### config.mk
export PLATFORM = asap7
export DESIGN_NAME = pipe_hazard_ctrl
export DESIGN_NICKNAME = d
export VERILOG_FILES = /design/src/rtl/pipe_hazard_ctrl_pkg.sv /design/src/rtl/pipe_hazard_detect.sv /design/src/rtl/pipe_hazard_ctrl.sv
export SDC_FILE = /design/constraint.sdc
export NUM_CORES = 1
export LEC_CHECK = 0
export BUFFER_PORTS_ARGS = -buffer_cell BUFx2_ASAP7_75t_R
export CORE_MARGIN = 1
export CORE_UTILIZATION = 35
export CORNER = WC
export DETAILED_ROUTE_END_ITERATION = 12
export PLACE_DENSITY = 0.69
export SETUP_SLACK_MARGIN = 20.0
export SYNTH_ARGS = -nofsm -noshare
export SYNTH_HDL_FRONTEND = slang
export SYNTH_SLANG_ARGS = --single-unit
export TNS_END_PERCENT = 30
### constraint.sdc
# times in ps, capacitances in fF
create_clock -name clk -period 560 [get_ports clk]
set_clock_uncertainty 20 [all_clocks]
set_input_delay 56 -clock clk [delete_from_list [all_inputs] [get_ports clk]]
set_output_delay 56 -clock clk [all_outputs]
set_load 2 [all_outputs]
### src/rtl/pipe_hazard_ctrl_pkg.sv
// Shared constants and FSM encoding for the pipeline stall/flush controller.
package pipe_hazard_ctrl_pkg;

    localparam int DSIZE = 32;
    localparam int ASIZE = 5;

    typedef enum logic [1:0] {
        ST_RUN   = 2'd0,
        ST_MWAIT = 2'd1,
        ST_ERR   = 2'd2
    } state_e;

endpackage

### src/rtl/pipe_hazard_detect.sv
// Combinational load-use comparator: the load in EXE feeds a source operand of ID.
module pipe_hazard_detect #(
    parameter int ASIZE = pipe_hazard_ctrl_pkg::ASIZE
) (
    input  logic [ASIZE-1:0] id_rs,
    input  logic [ASIZE-1:0] id_rt,
    input  logic             id_uses_rs,
    input  logic             id_uses_rt,
    input  logic             exe_memtoreg,
    input  logic             exe_wen,
    input  logic [ASIZE-1:0] exe_waddr,
    output logic             load_use
);

    logic rs_hit_s;
    logic rt_hit_s;
    logic exe_load_s;

    // Register 0 is hardwired, so a load targeting it never creates a dependency.
    always_comb begin
        exe_load_s = exe_memtoreg && exe_wen && (exe_waddr != {ASIZE{1'b0}});
        rs_hit_s   = id_uses_rs && (id_rs == exe_waddr);
        rt_hit_s   = id_uses_rt && (id_rt == exe_waddr);
        load_use   = exe_load_s && (rs_hit_s || rt_hit_s);
    end

endmodule

### src/rtl/pipe_hazard_ctrl.sv
// Central stall/flush controller: memory freeze with timeout, branch squash,
// load-use bubble insertion and a saturating stall-cycle counter.
module pipe_hazard_ctrl #(
    parameter int DSIZE   = pipe_hazard_ctrl_pkg::DSIZE,
    parameter int ASIZE   = pipe_hazard_ctrl_pkg::ASIZE,
    parameter int TIMEOUT = 64,
    parameter int CNT_W   = 16
) (
    input  logic             clk,
    input  logic             rst_n,
    input  logic [ASIZE-1:0] id_rs,
    input  logic [ASIZE-1:0] id_rt,
    input  logic             id_uses_rs,
    input  logic             id_uses_rt,
    input  logic             exe_memtoreg,
    input  logic             exe_wen,
    input  logic [ASIZE-1:0] exe_waddr,
    input  logic             exe_branch_taken,
    input  logic             mem_valid,
    input  logic             mem_memtoreg,
    input  logic             mem_MemWrite,
    input  logic             dmem_ack,
    output logic             dmem_req,
    output logic             pc_en,
    output logic             if_id_en,
    output logic             id_exe_en,
    output logic             exe_mem_en,
    output logic             if_id_flush,
    output logic             id_exe_flush,
    output logic             mem_wb_flush,
    output logic [CNT_W-1:0] stall_cnt,
    output logic             err
);

    import pipe_hazard_ctrl_pkg::state_e;
    import pipe_hazard_ctrl_pkg::ST_RUN;
    import pipe_hazard_ctrl_pkg::ST_MWAIT;
    import pipe_hazard_ctrl_pkg::ST_ERR;

    localparam int               WAIT_W      = $clog2(TIMEOUT + 1);
    localparam logic [WAIT_W-1:0] WAIT_LAST_C = WAIT_W'(TIMEOUT - 1);
    // A counter wider than the datapath could not be read back by software.
    localparam bit               CNT_OK_C    = (CNT_W >= 1) && (CNT_W <= DSIZE);

    state_e             state_r;
    state_e             next_state_s;
    logic [WAIT_W-1:0]  wait_cnt_r;
    logic [WAIT_W-1:0]  wait_nxt_s;
    logic [CNT_W-1:0]   stall_cnt_r;
    logic               load_use_s;
    logic               mem_access_s;
    logic               apply_rules_s;

    pipe_hazard_detect #(
        .ASIZE (ASIZE)
    ) u_hazard_detect (
        .id_rs        (id_rs),
        .id_rt        (id_rt),
        .id_uses_rs   (id_uses_rs),
        .id_uses_rt   (id_uses_rt),
        .exe_memtoreg (exe_memtoreg),
        .exe_wen      (exe_wen),
        .exe_waddr    (exe_waddr),
        .load_use     (load_use_s)
    );

    // State and wait-cycle registers.
    always_ff @(posedge clk or negedge rst_n) begin
        if (!rst_n) begin
            state_r    <= ST_RUN;
            wait_cnt_r <= {WAIT_W{1'b0}};
        end else begin
            state_r    <= next_state_s;
            wait_cnt_r <= wait_nxt_s;
        end
    end

    // Next state and pipeline controls; memory freeze outranks branch and load-use.
    always_comb begin
        next_state_s  = state_r;
        wait_nxt_s    = wait_cnt_r;
        mem_access_s  = mem_valid && (mem_memtoreg || mem_MemWrite);
        apply_rules_s = 1'b0;
        dmem_req      = 1'b0;
        pc_en         = 1'b0;
        if_id_en      = 1'b0;
        id_exe_en     = 1'b0;
        exe_mem_en    = 1'b0;
        if_id_flush   = 1'b1;
        id_exe_flush  = 1'b1;
        mem_wb_flush  = 1'b1;

        if (!rst_n) begin
            next_state_s = ST_RUN;
            wait_nxt_s   = {WAIT_W{1'b0}};
        end else begin
            case (state_r)
                ST_RUN: begin
                    dmem_req = mem_access_s;
                    if (mem_access_s && !dmem_ack) begin
                        if_id_flush  = 1'b0;
                        id_exe_flush = 1'b0;
                        next_state_s = (TIMEOUT <= 1) ? ST_ERR : ST_MWAIT;
                        wait_nxt_s   = WAIT_W'(1);
                    end else begin
                        apply_rules_s = 1'b1;
                    end
                end
                ST_MWAIT: begin
                    dmem_req = 1'b1;
                    if (dmem_ack) begin
                        apply_rules_s = 1'b1;
                        next_state_s  = ST_RUN;
                        wait_nxt_s    = {WAIT_W{1'b0}};
                    end else if (wait_cnt_r >= WAIT_LAST_C) begin
                        if_id_flush  = 1'b0;
                        id_exe_flush = 1'b0;
                        next_state_s = ST_ERR;
                    end else begin
                        if_id_flush  = 1'b0;
                        id_exe_flush = 1'b0;
                        wait_nxt_s   = wait_cnt_r + WAIT_W'(1);
                    end
                end
                ST_ERR: begin
                    next_state_s = ST_ERR;
                end
                default: begin
                    next_state_s = ST_ERR;
                end
            endcase
        end

        // Branch/load-use only act once the memory stage is free to advance.
        if (apply_rules_s) begin
            mem_wb_flush = 1'b0;
            exe_mem_en   = 1'b1;
            id_exe_en    = 1'b1;
            if (exe_branch_taken) begin
                pc_en        = 1'b1;
                if_id_en     = 1'b1;
                if_id_flush  = 1'b1;
                id_exe_flush = 1'b1;
            end else if (load_use_s) begin
                pc_en        = 1'b0;
                if_id_en     = 1'b0;
                if_id_flush  = 1'b0;
                id_exe_flush = 1'b1;
            end else begin
                pc_en        = 1'b1;
                if_id_en     = 1'b1;
                if_id_flush  = 1'b0;
                id_exe_flush = 1'b0;
            end
        end else begin
            mem_wb_flush = mem_wb_flush;
        end
    end

    // Saturating count of cycles in which the PC is held.
    always_ff @(posedge clk or negedge rst_n) begin
        if (!rst_n) begin
            stall_cnt_r <= {CNT_W{1'b0}};
        end else if (CNT_OK_C && !pc_en && (stall_cnt_r != {CNT_W{1'b1}})) begin
            stall_cnt_r <= stall_cnt_r + CNT_W'(1);
        end else begin
            stall_cnt_r <= stall_cnt_r;
        end
    end

    // Error flag is simply the sticky ERR state.
    always_comb begin
        stall_cnt = stall_cnt_r;
        if (state_r == ST_ERR) begin
            err = 1'b1;
        end else begin
            err = 1'b0;
        end
    end

endmodule
==> results of run 1 <==
==> where the power goes <==
| group | total [mW] | switching [mW] | internal [mW] |
|---|---|---|---|
| Combinational | 0.0807 | 0.0407 | 0.0398 |
| Sequential | 0.0644 | 0.00966 | 0.0547 |
| Clock | 0.0228 | 0.0125 | 0.0102 |
| Total | 0.168 | 0.0630 | 0.105 |
==> synthesized netlist by cell type, drive strengths merged (2+ instances only) <==
library cell / instances / area [µm²]
BUF: 7 / 0.729
AND4: 2 / 0.204
OAI21: 7 / 0.816
OR4: 9 / 0.991
DFFASRHQN: 25 / 9.48
OR2: 7 / 0.671
AO32: 2 / 0.233
AND2: 6 / 0.525
XNOR2: 23 / 3.83
NAND2: 3 / 0.262
OR3: 15 / 1.34
OA21: 3 / 0.306
AOI21: 2 / 0.233
OR5: 4 / 0.481
NOR2: 5 / 0.496
AO21: 5 / 0.437
INV: 24 / 1.05
AND3: 6 / 0.525
==> critical path: cells and delay by family, from the launching register on <==
kind / cells / cell delay [ps]
AND/OR/NAND/NOR: 5 / 310
flip-flops: 1 / 119
XOR/XNOR: 1 / 32
==> registers in the layout (all words and copies together) (netlist names) <==
register	count
stall_cnt	16
wait_cnt_r	7
state_r	2
==> area by class of cell <==
type                    instances  area [µm²]  share of cell area
multi-input cells             103        12.0               0.401
flip-flops and latches         25        9.48               0.316
repair buffers                 58        4.23               0.141
well taps                      58        1.69              0.0564
tie cells                      25        1.09              0.0365
inverters                      24        1.05              0.0350
clock buffers                   4       0.423              0.0141
==> stage by stage <==
stage          instances  instance area, µm²  power (mW)  setup WS (ps)  hold WS, ps
5_1_grt              297                30.0       0.175           43.7         7.95
6_report             297                30.0       0.168           57.8         7.81
3_5_place_dp         288                29.2       0.147           63.5         34.3
3_3_place_gp         288                29.2       0.146           72.1         34.2
4_1_cts              296                29.9       0.170           28.0         5.69
2_1_floorplan        184                24.4       0.123           66.3         7.75
==> layout by cell type (no fill, tap or decap), types with 3 or more instances in the layout <==
cell type    count
XNOR2x2         13
INVx1           24
OR3x1           13
NAND2x1          3
OR4x1            4
AND2x2           6
TIEHIx1         25
NOR2x1           4
OR4x2            5
DFFASRHQNx1     25
OAI21x1          7
AND3x1           6
BUFx2           61
OA21x2           3
OR2x2            5
XNOR2x1         10
OR5x1            3
AO21x1           5
==> kinds of logic (layout without fill, tap and decap cells) <==
logic type / after synthesis / in the layout
simple gates: 57 / 57
xor+xnor: 24 / 24
compound gates: 22 / 22
other cells: 1 / 25
buf+inv: 31 / 86
flops: 25 / 25
==> final timing paths <==
check / endpoint / slack [ps]
max: stall_cnt[3]$_DFFE_PN0P_ / 58
min: state_r[0]$_DFFE_PN0P_ / 8
max reg2reg: stall_cnt[3]$_DFFE_PN0P_ / 58
min reg2reg: wait_cnt_r[6]$_DFFE_PN0P_ / 71
max in group asynchronous: stall_cnt[15]$_DFFE_PN0P_ / 404
min in group asynchronous: state_r[0]$_DFFE_PN0P_ / 25
==> metal layers <==
layer	wire length, µm	vias up
M7	0	-
M5	22	0
M3	210	90
M6	0	0
M4	42	30
M2	162	857
M1	-	651
==> timing repair <==
item,in CTS,in global routing
hold buffers,4,0
setup buffers,0,1
setup endpoints to repair,0,2
hold endpoints to repair,2,0
==> out/qor.csv, run 1 <==
stage,metric,value,unit
worst_setup_path,CP arrival,539,ps
timing,Final Cycle Share,0.897,
yosys,largest family of logic cells by synthesized area,simple AND/OR/NAND/NOR gates,
worst_setup_path,reg2reg start,stall_cnt[1]$_DFFE_PN0P_,
floorplanning,I/O pin cnt,51,
worst_setup_path,Setup crit start,stall_cnt[1]$_DFFE_PN0P_,
power,Leak,286,nW
yosys,mapped cell area,23.3,µm²
worst_setup_path,CP max-delay cell,DFFASRHQNx1,
yosys,synthesized instance count,160,
layout,fin nets,266,
drt,Routed Antenna Nets,0,
clock_network,CTS buffer count,3,
status,run status,completed,
yosys,sequential area share after synthesis,0.406,
power,Power per Cell Area,5600,nW/µm²
clock_network,Clock Latency Late Sink,75,ps
timing,crit path time final,502,ps
floorplanning,die height,10.2,µm
global_routing,M4 usage,0.0218,
floorplanning,cell row count,29,
yosys,synthesized-area fraction occupied by and/or/nand/nor cells,0.236,
timing,Worst-Margin Slew,165,ps
clock_network,H-tree lvl count,1,
global_routing,grt M2 use,0.120,
drt,drt drc,0,
layout,ANT cells,0,
job,max_cap viols,0,
drt,Wirelength per Cell,1.47,µm
global_routing,first-pass GRT wire length,737,µm
timing,FMAX,1.99,GHz
timing,final hold viol count,0,
worst_setup_path,worst-path cell chain,OR4x2 -> OR3x1 -> OR3x2 -> NOR2x2 -> OR5x2 -> XNOR2x1,
clock_network,Resized cells post-CTS,0,
global_routing,Tot GR Track Use,0.0554,
timing,Final TNS setup,0,ps
clock_network,clk slew on worst S/H paths,69,ps
clock_network,Clock Sinks,25,
worst_setup_path,Crit Path Class,reg2reg,
drt,drt total wl,437,µm
clock_network,Longest Clk Path Bufs,2,
drt,via count,1628,
yosys,average size of a mapped cell,0.146,µm²
placement,DP Wirelength,354,µm
yosys,Compound-Gate Fraction of Synth Area,0.109,
floorplanning,Initial Utilization,0.368,
hold_path,hold path depth,4,
placement,I/O Buffers,50,
global_routing,largest net degree at the start of global routing,25,
global_routing,M3 Use GR,0.110,
timing,Slew headroom,0.483,
global_routing,vias in the first global route,1605,
yosys,"Distinct cells, synth",30,
layout,Synth-to-Final Area Change,28.6,%
layout,fillers,339,
yosys,total number of yosys warnings,1,
yosys,async set-reset flop share out of synthesis,1.00,
global_routing,grt ovf,0,
timing,endpoints failing setup,0,
placement,Final GP Congestion,0.511,
worst_setup_path,R2R cell count,6,
clock_network,Root Buffer,BUFx2,
drt,drt pass-1 iters,4,
worst_setup_path,Critical Path RT,597,ps
yosys,"Top FF cell, synth",DFFASRHQNx1,
hold_path,HP Class,in2reg,
yosys,XOR/XNOR Fraction of Synth Area,0.171,
worst_setup_path,CP max FO,14,
floorplanning,die width,10.2,µm
worst_setup_path,Critical Path Source Type,flop,
timing,final max-slew violation count,0,
floorplanning,core area,63.4,µm²
yosys,Adder-Cell Fraction of Synth Area,0,
layout,final core utilization,0.473,
layout,share of cells above drive strength 1,0.427,
yosys,"flops & latches, synth",25,
timing,RSZ-0062 raised after global routing,no,
drt,Vias/cell,5.48,
worst_setup_path,crit end category,flop,
hold_path,Hold Path Origin,mem_valid,
drt,Initial DRC Count,23,
power,maximum vdd drop,1420,µV
clock_network,CTS tree,done,
global_routing,GRT Max-Usage Layer,M2,
worst_setup_path,CP peak stage delay,119,ps
floorplanning,DIE AREA,103,µm²
Power figures use the tool's default switching activity.
==> run 2, diff against run 1 <==
--- a/config.mk
+++ b/config.mk
@@ -10,7 +10,7 @@
 export CORE_UTILIZATION = 35
 export CORNER = WC
 export DETAILED_ROUTE_END_ITERATION = 12
-export PLACE_DENSITY = 0.69
+export PLACE_DENSITY = 0.55
 export SETUP_SLACK_MARGIN = 20.0
 export SYNTH_ARGS = -nofsm -noshare
 export SYNTH_HDL_FRONTEND = slang
==> out/qor.csv, run 2 (synthesis results as in run 1) <==
stage,metric,value,unit
worst_setup_path,CP arrival,533,ps
floorplanning,die height,10.2,µm
drt,Initial DRC Count,36,
drt,Routed Antenna Nets,0,
floorplanning,core area,63.4,µm²
global_routing,Tot GR Track Use,0.0532,
timing,Final TNS setup,0,ps
worst_setup_path,crit end category,flop,
timing,Final Cycle Share,0.895,
floorplanning,Initial Utilization,0.368,
floorplanning,DIE AREA,103,µm²
layout,Post-Layout Inst Area,29.8,µm²
clock_network,CTS tree,done,
timing,FMAX,2.00,GHz
timing,Worst-Margin Slew,161,ps
layout,final core utilization,0.470,
clock_network,Resized cells post-CTS,0,
global_routing,vias in the first global route,1642,
global_routing,first-pass GRT wire length,710,µm
drt,WL M3,188,µm
hold_path,HP Class,in2reg,
clock_network,Longest Clk Path Bufs,2,
timing,Slew headroom,0.498,
layout,fin cells,296,
drt,Wirelength per Cell,1.44,µm
clock_network,Clock Latency Late Sink,73,ps
layout,Synth-to-Final Area Change,27.7,%
layout,share of cells above drive strength 1,0.424,
layout,"commonest non-fill, non-tap cell in the layout",BUFx2,
layout,fin nets,265,
timing,final hold viol count,0,
drt,drt pass-1 iters,2,
global_routing,largest net degree at the start of global routing,25,
floorplanning,cell row count,29,
worst_setup_path,CP peak stage delay,116,ps
power,Power per Cell Area,5440,nW/µm²
power,Overall Power,162,µW
layout,max reg flops,16,
floorplanning,die width,10.2,µm
timing,crit path time final,501,ps
worst_setup_path,CP max FO,14,
floorplanning,I/O pin cnt,51,
power,Leak,282,nW
clock_network,Root Buffer,BUFx2,
drt,Vias/cell,5.69,
worst_setup_path,Critical Path RT,591,ps
drt,drt total wl,427,µm
worst_setup_path,CP max-delay cell,DFFASRHQNx1,
drt,via count,1685,
clock_network,H-tree lvl count,1,
placement,Final GP Congestion,0.548,
clock_network,clk slew on worst S/H paths,64,ps
placement,DP Cell Count,287,
timing,endpoints failing setup,0,
status,run status,completed,
job,max_cap viols,0,
placement,DP Wirelength,349,µm
drt,drt drc,0,
worst_setup_path,Critical Path Source Type,flop,
clock_network,CTS buffer count,3,
worst_setup_path,worst-path cell chain,OR4x2 -> OR3x1 -> OR3x2 -> NOR2x2 -> OR5x2 -> XNOR2x1,
layout,ANT cells,0,
timing,RSZ-0062 raised after global routing,no,
placement,Placement Cell Area,29.1,µm²
global_routing,grt ovf,0,
power,maximum vdd drop,1080,µV
worst_setup_path,Crit Path Class,reg2reg,
layout,most frequent cells in the layout,"61 x BUFx2, 25 x DFFASRHQNx1, 25 x TIEHIx1, 24 x INVx1",
drt,wire length on M2,168,µm
drt,M4 WL post-DR,50,µm
placement,I/O Buffers,50,
timing,final max-slew violation count,0,
clock_network,Clock Sinks,25,
run 2: cell types whose count changed in the layout (fill, tap and decap cells not counted):
cell | previous run | this run
BUFx10 | 1 | 0
run 2: power breakdown:
part,internal [mW],switching [mW],leakage (nW)
logic,0.0391,0.0396,218
clock network,0.00569,0.0119,3.77
registers,0.0547,0.0107,60.3
total,0.0995,0.0621,282
run 2: final timing paths:
| kind | start | endpoint | slack, ps | cells past startpoint |
|---|---|---|---|---|
| worst max-delay path | stall_cnt[1]$_DFFE_PN0P_ | stall_cnt[3]$_DFFE_PN0P_ | 59 | 6 |
| worst min-delay path | mem_valid | state_r[0]$_DFFE_PN0P_ | 9 | 4 |
| worst max register to register | stall_cnt[1]$_DFFE_PN0P_ | stall_cnt[3]$_DFFE_PN0P_ | 59 | 6 |
| worst min register to register | wait_cnt_r[6]$_DFFE_PN0P_ | wait_cnt_r[6]$_DFFE_PN0P_ | 71 | 1 |
| max in group asynchronous | rst_n | stall_cnt[11]$_DFFE_PN0P_ | 407 | 4 |
| min in group asynchronous | rst_n | state_r[0]$_DFFE_PN0P_ | 21 | 4 |
run 2: metrics by stage:
| step | hold slack, ps | setup WS (ps) |
|---|---|---|
| 4_1_cts | 5.52 | 59.8 |
| 6_report | 9.23 | 58.8 |
| 2_1_floorplan | 7.75 | 66.3 |
| 5_1_grt | 5.32 | 38.6 |
| 3_3_place_gp | 34.0 | 68.3 |
| 3_5_place_dp | 33.7 | 62.1 |
run 2: final cells by class:
| type | count | area [µm²] |
|---|---|---|
| clock buffer | 4 | 0.292 |
| fill | 356 | 33.6 |
| inverter | 24 | 1.05 |
| multi-input combinational | 103 | 12.0 |
| sequential | 25 | 9.48 |
| tap | 58 | 1.69 |
| tie | 25 | 1.09 |
| timing repair buffer | 57 | 4.16 |
run 2: worst max-delay path, delay by kind of cell, from the launching register on:
family | cells | cell delay, ps
XOR/XNOR | 1 | 32
flip-flops | 1 | 116
AND/OR/NAND/NOR | 5 | 311
run 2: repair_timing:
action / CTS / global route
setup buffers: 1 / 0
hold endpoints to repair: 2 / 0
hold buffers: 4 / 0
setup endpoints to repair: 1 / 0
run 2: layer usage:
metal  global-route usage  share of wire
M2                  0.119           0.39
M3                 0.0932           0.44
M4                 0.0274           0.12
M5                 0.0243          0.047
M6                      0              0
M7                      0              0
==> run 3, diff against run 2 <==
--- a/config.mk
+++ b/config.mk
@@ -14,5 +14,7 @@
 export SETUP_SLACK_MARGIN = 20.0
 export SYNTH_ARGS = -nofsm -noshare
 export SYNTH_HDL_FRONTEND = slang
+export SYNTH_HIERARCHICAL = 1
+export SYNTH_MINIMUM_KEEP_SIZE = 0
 export SYNTH_SLANG_ARGS = --single-unit
 export TNS_END_PERCENT = 30
==> out/qor.csv, run 3 <==
stage,metric,value,unit
yosys,sequential area share after synthesis,0.402,
clock_network,Post CTS Setup Buffer Count,0,
timing,final setup margin,92.1,ps
worst_setup_path,worst-path cell chain,OR4x2 -> OR2x2 -> OR3x1 -> OR4x1 -> OAI21x1,
power,P_sw,46.9,µW
clock_network,cts-stage hold buffer count,0,
drt,wire length on M2,146,µm
hold_path,HP Class,in2async,
power,Leak,297,nW
drt,Wirelength per Cell,1.42,µm
drt,drt total wl,435,µm
power,clock share of power,0.140,
worst_setup_path,CP arrival,498,ps
worst_setup_path,R2R cell count,5,
yosys,"flops & latches, synth",25,
clock_network,Clock Latency Late Sink,74,ps
clock_network,Resized cells post-CTS,0,
timing,endpoints failing setup,0,
worst_setup_path,CP peak stage delay,129,ps
placement,Setup Slack @ Placement,19.8,ps
worst_setup_path,worst r2r dst,stall_cnt[13]$_DFFE_PN0P_,
worst_setup_path,CP max FO,6,
yosys,"area leader, netlist",DFFASRHQNx1,
global_routing,first-pass GRT wire length,698,µm
floorplanning,DIE AREA,104,µm²
drt,via count,1721,
timing,Slew headroom,0.404,
global_routing,grt ovf,0,
placement,Final GP Congestion,0.539,
yosys,"Top FF cell, synth",DFFASRHQNx1,
timing,FMAX,2.14,GHz
power,cell internal pwr,78.2,µW
drt,WL M3,217,µm
drt,Vias/cell,5.62,
yosys,"Distinct cells, synth",27,
clock_network,H-tree lvl count,1,
clock_network,Longest Clk Path Bufs,2,
layout,max reg flops,16,
floorplanning,cell row count,30,
worst_setup_path,R2R Setup Slk,92,ps
layout,Synth-to-Final Area Change,26.7,%
clock_network,CTS buffer count,3,
layout,Post-Layout Inst Area,29.9,µm²
timing,Worst-Margin Slew,191,ps
drt,Routed Antenna Nets,0,
status,run status,completed,
timing,RSZ-0062 raised after global routing,no,
layout,"commonest non-fill, non-tap cell in the layout",BUFx2,
yosys,average size of a mapped cell,0.138,µm²
layout,fin nets,273,
clock_network,CTS tree,done,
yosys,area fraction of the dominant cell type after synthesis,0.402,
floorplanning,I/O pin cnt,51,
timing,crit path time final,468,ps
worst_setup_path,Crit Path Class,reg2reg,
yosys,async set-reset flop share out of synthesis,1.00,
global_routing,vias in the first global route,1695,
clock_network,clk slew on worst S/H paths,63,ps
job,max_cap viols,0,
global_routing,Tot GR Track Use,0.0529,
drt,M4 WL post-DR,29,µm
worst_setup_path,reg2reg start,stall_cnt[0]$_DFFE_PN0P_,
clock_network,Clock Sinks,25,
timing,Final TNS setup,0,ps
drt,drt pass-1 iters,2,
yosys,most area-consuming cells after synthesis,"DFFASRHQNx1 40%, XNOR2x2 10%, INVx1 6.1%, AO21x1 4.5%, OR3x1 4.1%",
clock_network,Root Buffer,BUFx2,
layout,most frequent cells in the layout,"58 x BUFx2, 33 x INVx1, 25 x DFFASRHQNx1, 25 x TIEHIx1, 15 x XNOR2x2",
layout,ANT cells,0,
yosys,Commonest cells post-synth,"33 x INVx1, 25 x DFFASRHQNx1, 15 x XNOR2x2",
worst_setup_path,crit end category,flop,
global_routing,largest net degree at the start of global routing,30,
yosys,total number of yosys warnings,33,
power,Comb pwr share,0.408,
placement,I/O Buffers,50,
layout,share of cells above drive strength 1,0.374,
timing,final hold viol count,0,
yosys,most frequent cell after synthesis,INVx1,
power,Flop pwr share,0.452,
timing,Final Cycle Share,0.836,
placement,DP Wirelength,357,µm
power,switching share of power,0.374,
floorplanning,die height,10.2,µm
worst_setup_path,Critical Path Source Type,flop,
floorplanning,Initial Utilization,0.357,
timing,final max-slew violation count,0,
drt,Initial DRC Count,41,
floorplanning,die width,10.2,µm
placement,Placement Cell Area,29.6,µm²
power,maximum vdd drop,1050,µV
worst_setup_path,Critical Path RT,590,ps
yosys,mapped cell area,23.6,µm²
drt,drt drc,0,
power,Power per Cell Area,4200,nW/µm²
floorplanning,core area,66.0,µm²
worst_setup_path,CP max-delay cell,DFFASRHQNx1,
yosys,synthesized instance count,171,
run 3: changes by cell type after synthesis, sizes merged, moves of 3 or more:
| cell | delta |
|---|---|
| INV | +9 |
| AO21 | +7 |
| OR2 | -6 |
| OA21 | +4 |
| OR3 | -4 |
| AND4 | +3 |
| XNOR2 | -3 |
run 3: area by class of cell:
cell class / instances / area, µm²
Fill cell: 390 / 36.2
Multi-Input combinational cell: 105 / 11.9
Sequential cell: 25 / 9.48
Timing Repair Buffer: 54 / 3.94
Tap cell: 60 / 1.75
Inverter: 33 / 1.44
Tie cell: 25 / 1.09
Clock buffer: 4 / 0.292
run 3: power by group through the flow:
| stage | Clock, mW | Sequential [mW] | Combinational, mW |
|---|---|---|---|
| after floorplan | 0 | 0.0561 | 0.0365 |
| after global placement | 0 | 0.0579 | 0.0514 |
| after detailed placement | 0 | 0.0577 | 0.0517 |
| after CTS | 0.0183 | 0.0567 | 0.0518 |
| after global routing | 0.0193 | 0.0579 | 0.0538 |
| final | 0.0175 | 0.0567 | 0.0511 |
run 3: metal layers:
layer,vias up,global-route usage,share of wire
M7,-,0,0
M6,0,0,0
M5,0,0.0267,0.097
M4,49,0.0204,0.067
M3,86,0.110,0.50
M2,902,0.102,0.34
M1,684,-,-
run 3: how the worst max path moves through the flow:
stage / startpoint / end / slack (ps) / depth (start not counted)
final: stall_cnt[0]$_DFFE_PN0P_ / stall_cnt[13]$_DFFE_PN0P_ / 92 / 5
after CTS: stall_cnt[0]$_DFFE_PN0P_ / stall_cnt[14]$_DFFE_PN0P_ / 92 / 5
after detailed placement: exe_waddr[3] / stall_cnt[13]$_DFFE_PN0P_ / 20 / 10
after global placement: exe_waddr[2] / stall_cnt[13]$_DFFE_PN0P_ / 21 / 10
after floorplan: exe_waddr[3] / stall_cnt[13]$_DFFE_PN0P_ / 52 / 9
after global routing: stall_cnt[0]$_DFFE_PN0P_ / stall_cnt[13]$_DFFE_PN0P_ / 80 / 5
run 3: worst max-delay path: cells and delay by family (launching register included):
| family | cells | cell delay, ps |
|---|---|---|
| AND/OR/NAND/NOR | 4 | 267 |
| flip-flops | 1 | 129 |
| AO/OA/AOI/OAI | 1 | 27 |
run 3: cell families (layout without fill, tap and decap cells):
kind of cell              after synthesis  count (layout)  synth area share
and+or+nand+nor                        51              51             0.211
buffers and inverters                  40              91            0.0921
AOI/OAI and AO/OA                      34              34             0.154
DFF                                    25              25             0.402
xor gates and xnor gates               20              20             0.139
other                                   1              25           0.00186
run 3: stage by stage:
step           hold WS [ps]  std cells  power [mW]   util
6_report               16.3        306       0.125  0.452
5_1_grt                17.3        306       0.131  0.452
4_1_cts                16.7        306       0.127  0.452
3_5_place_dp           72.9        302       0.109  0.448
3_3_place_gp           71.1        302       0.109  0.448
2_1_floorplan          7.75        195      0.0926      -
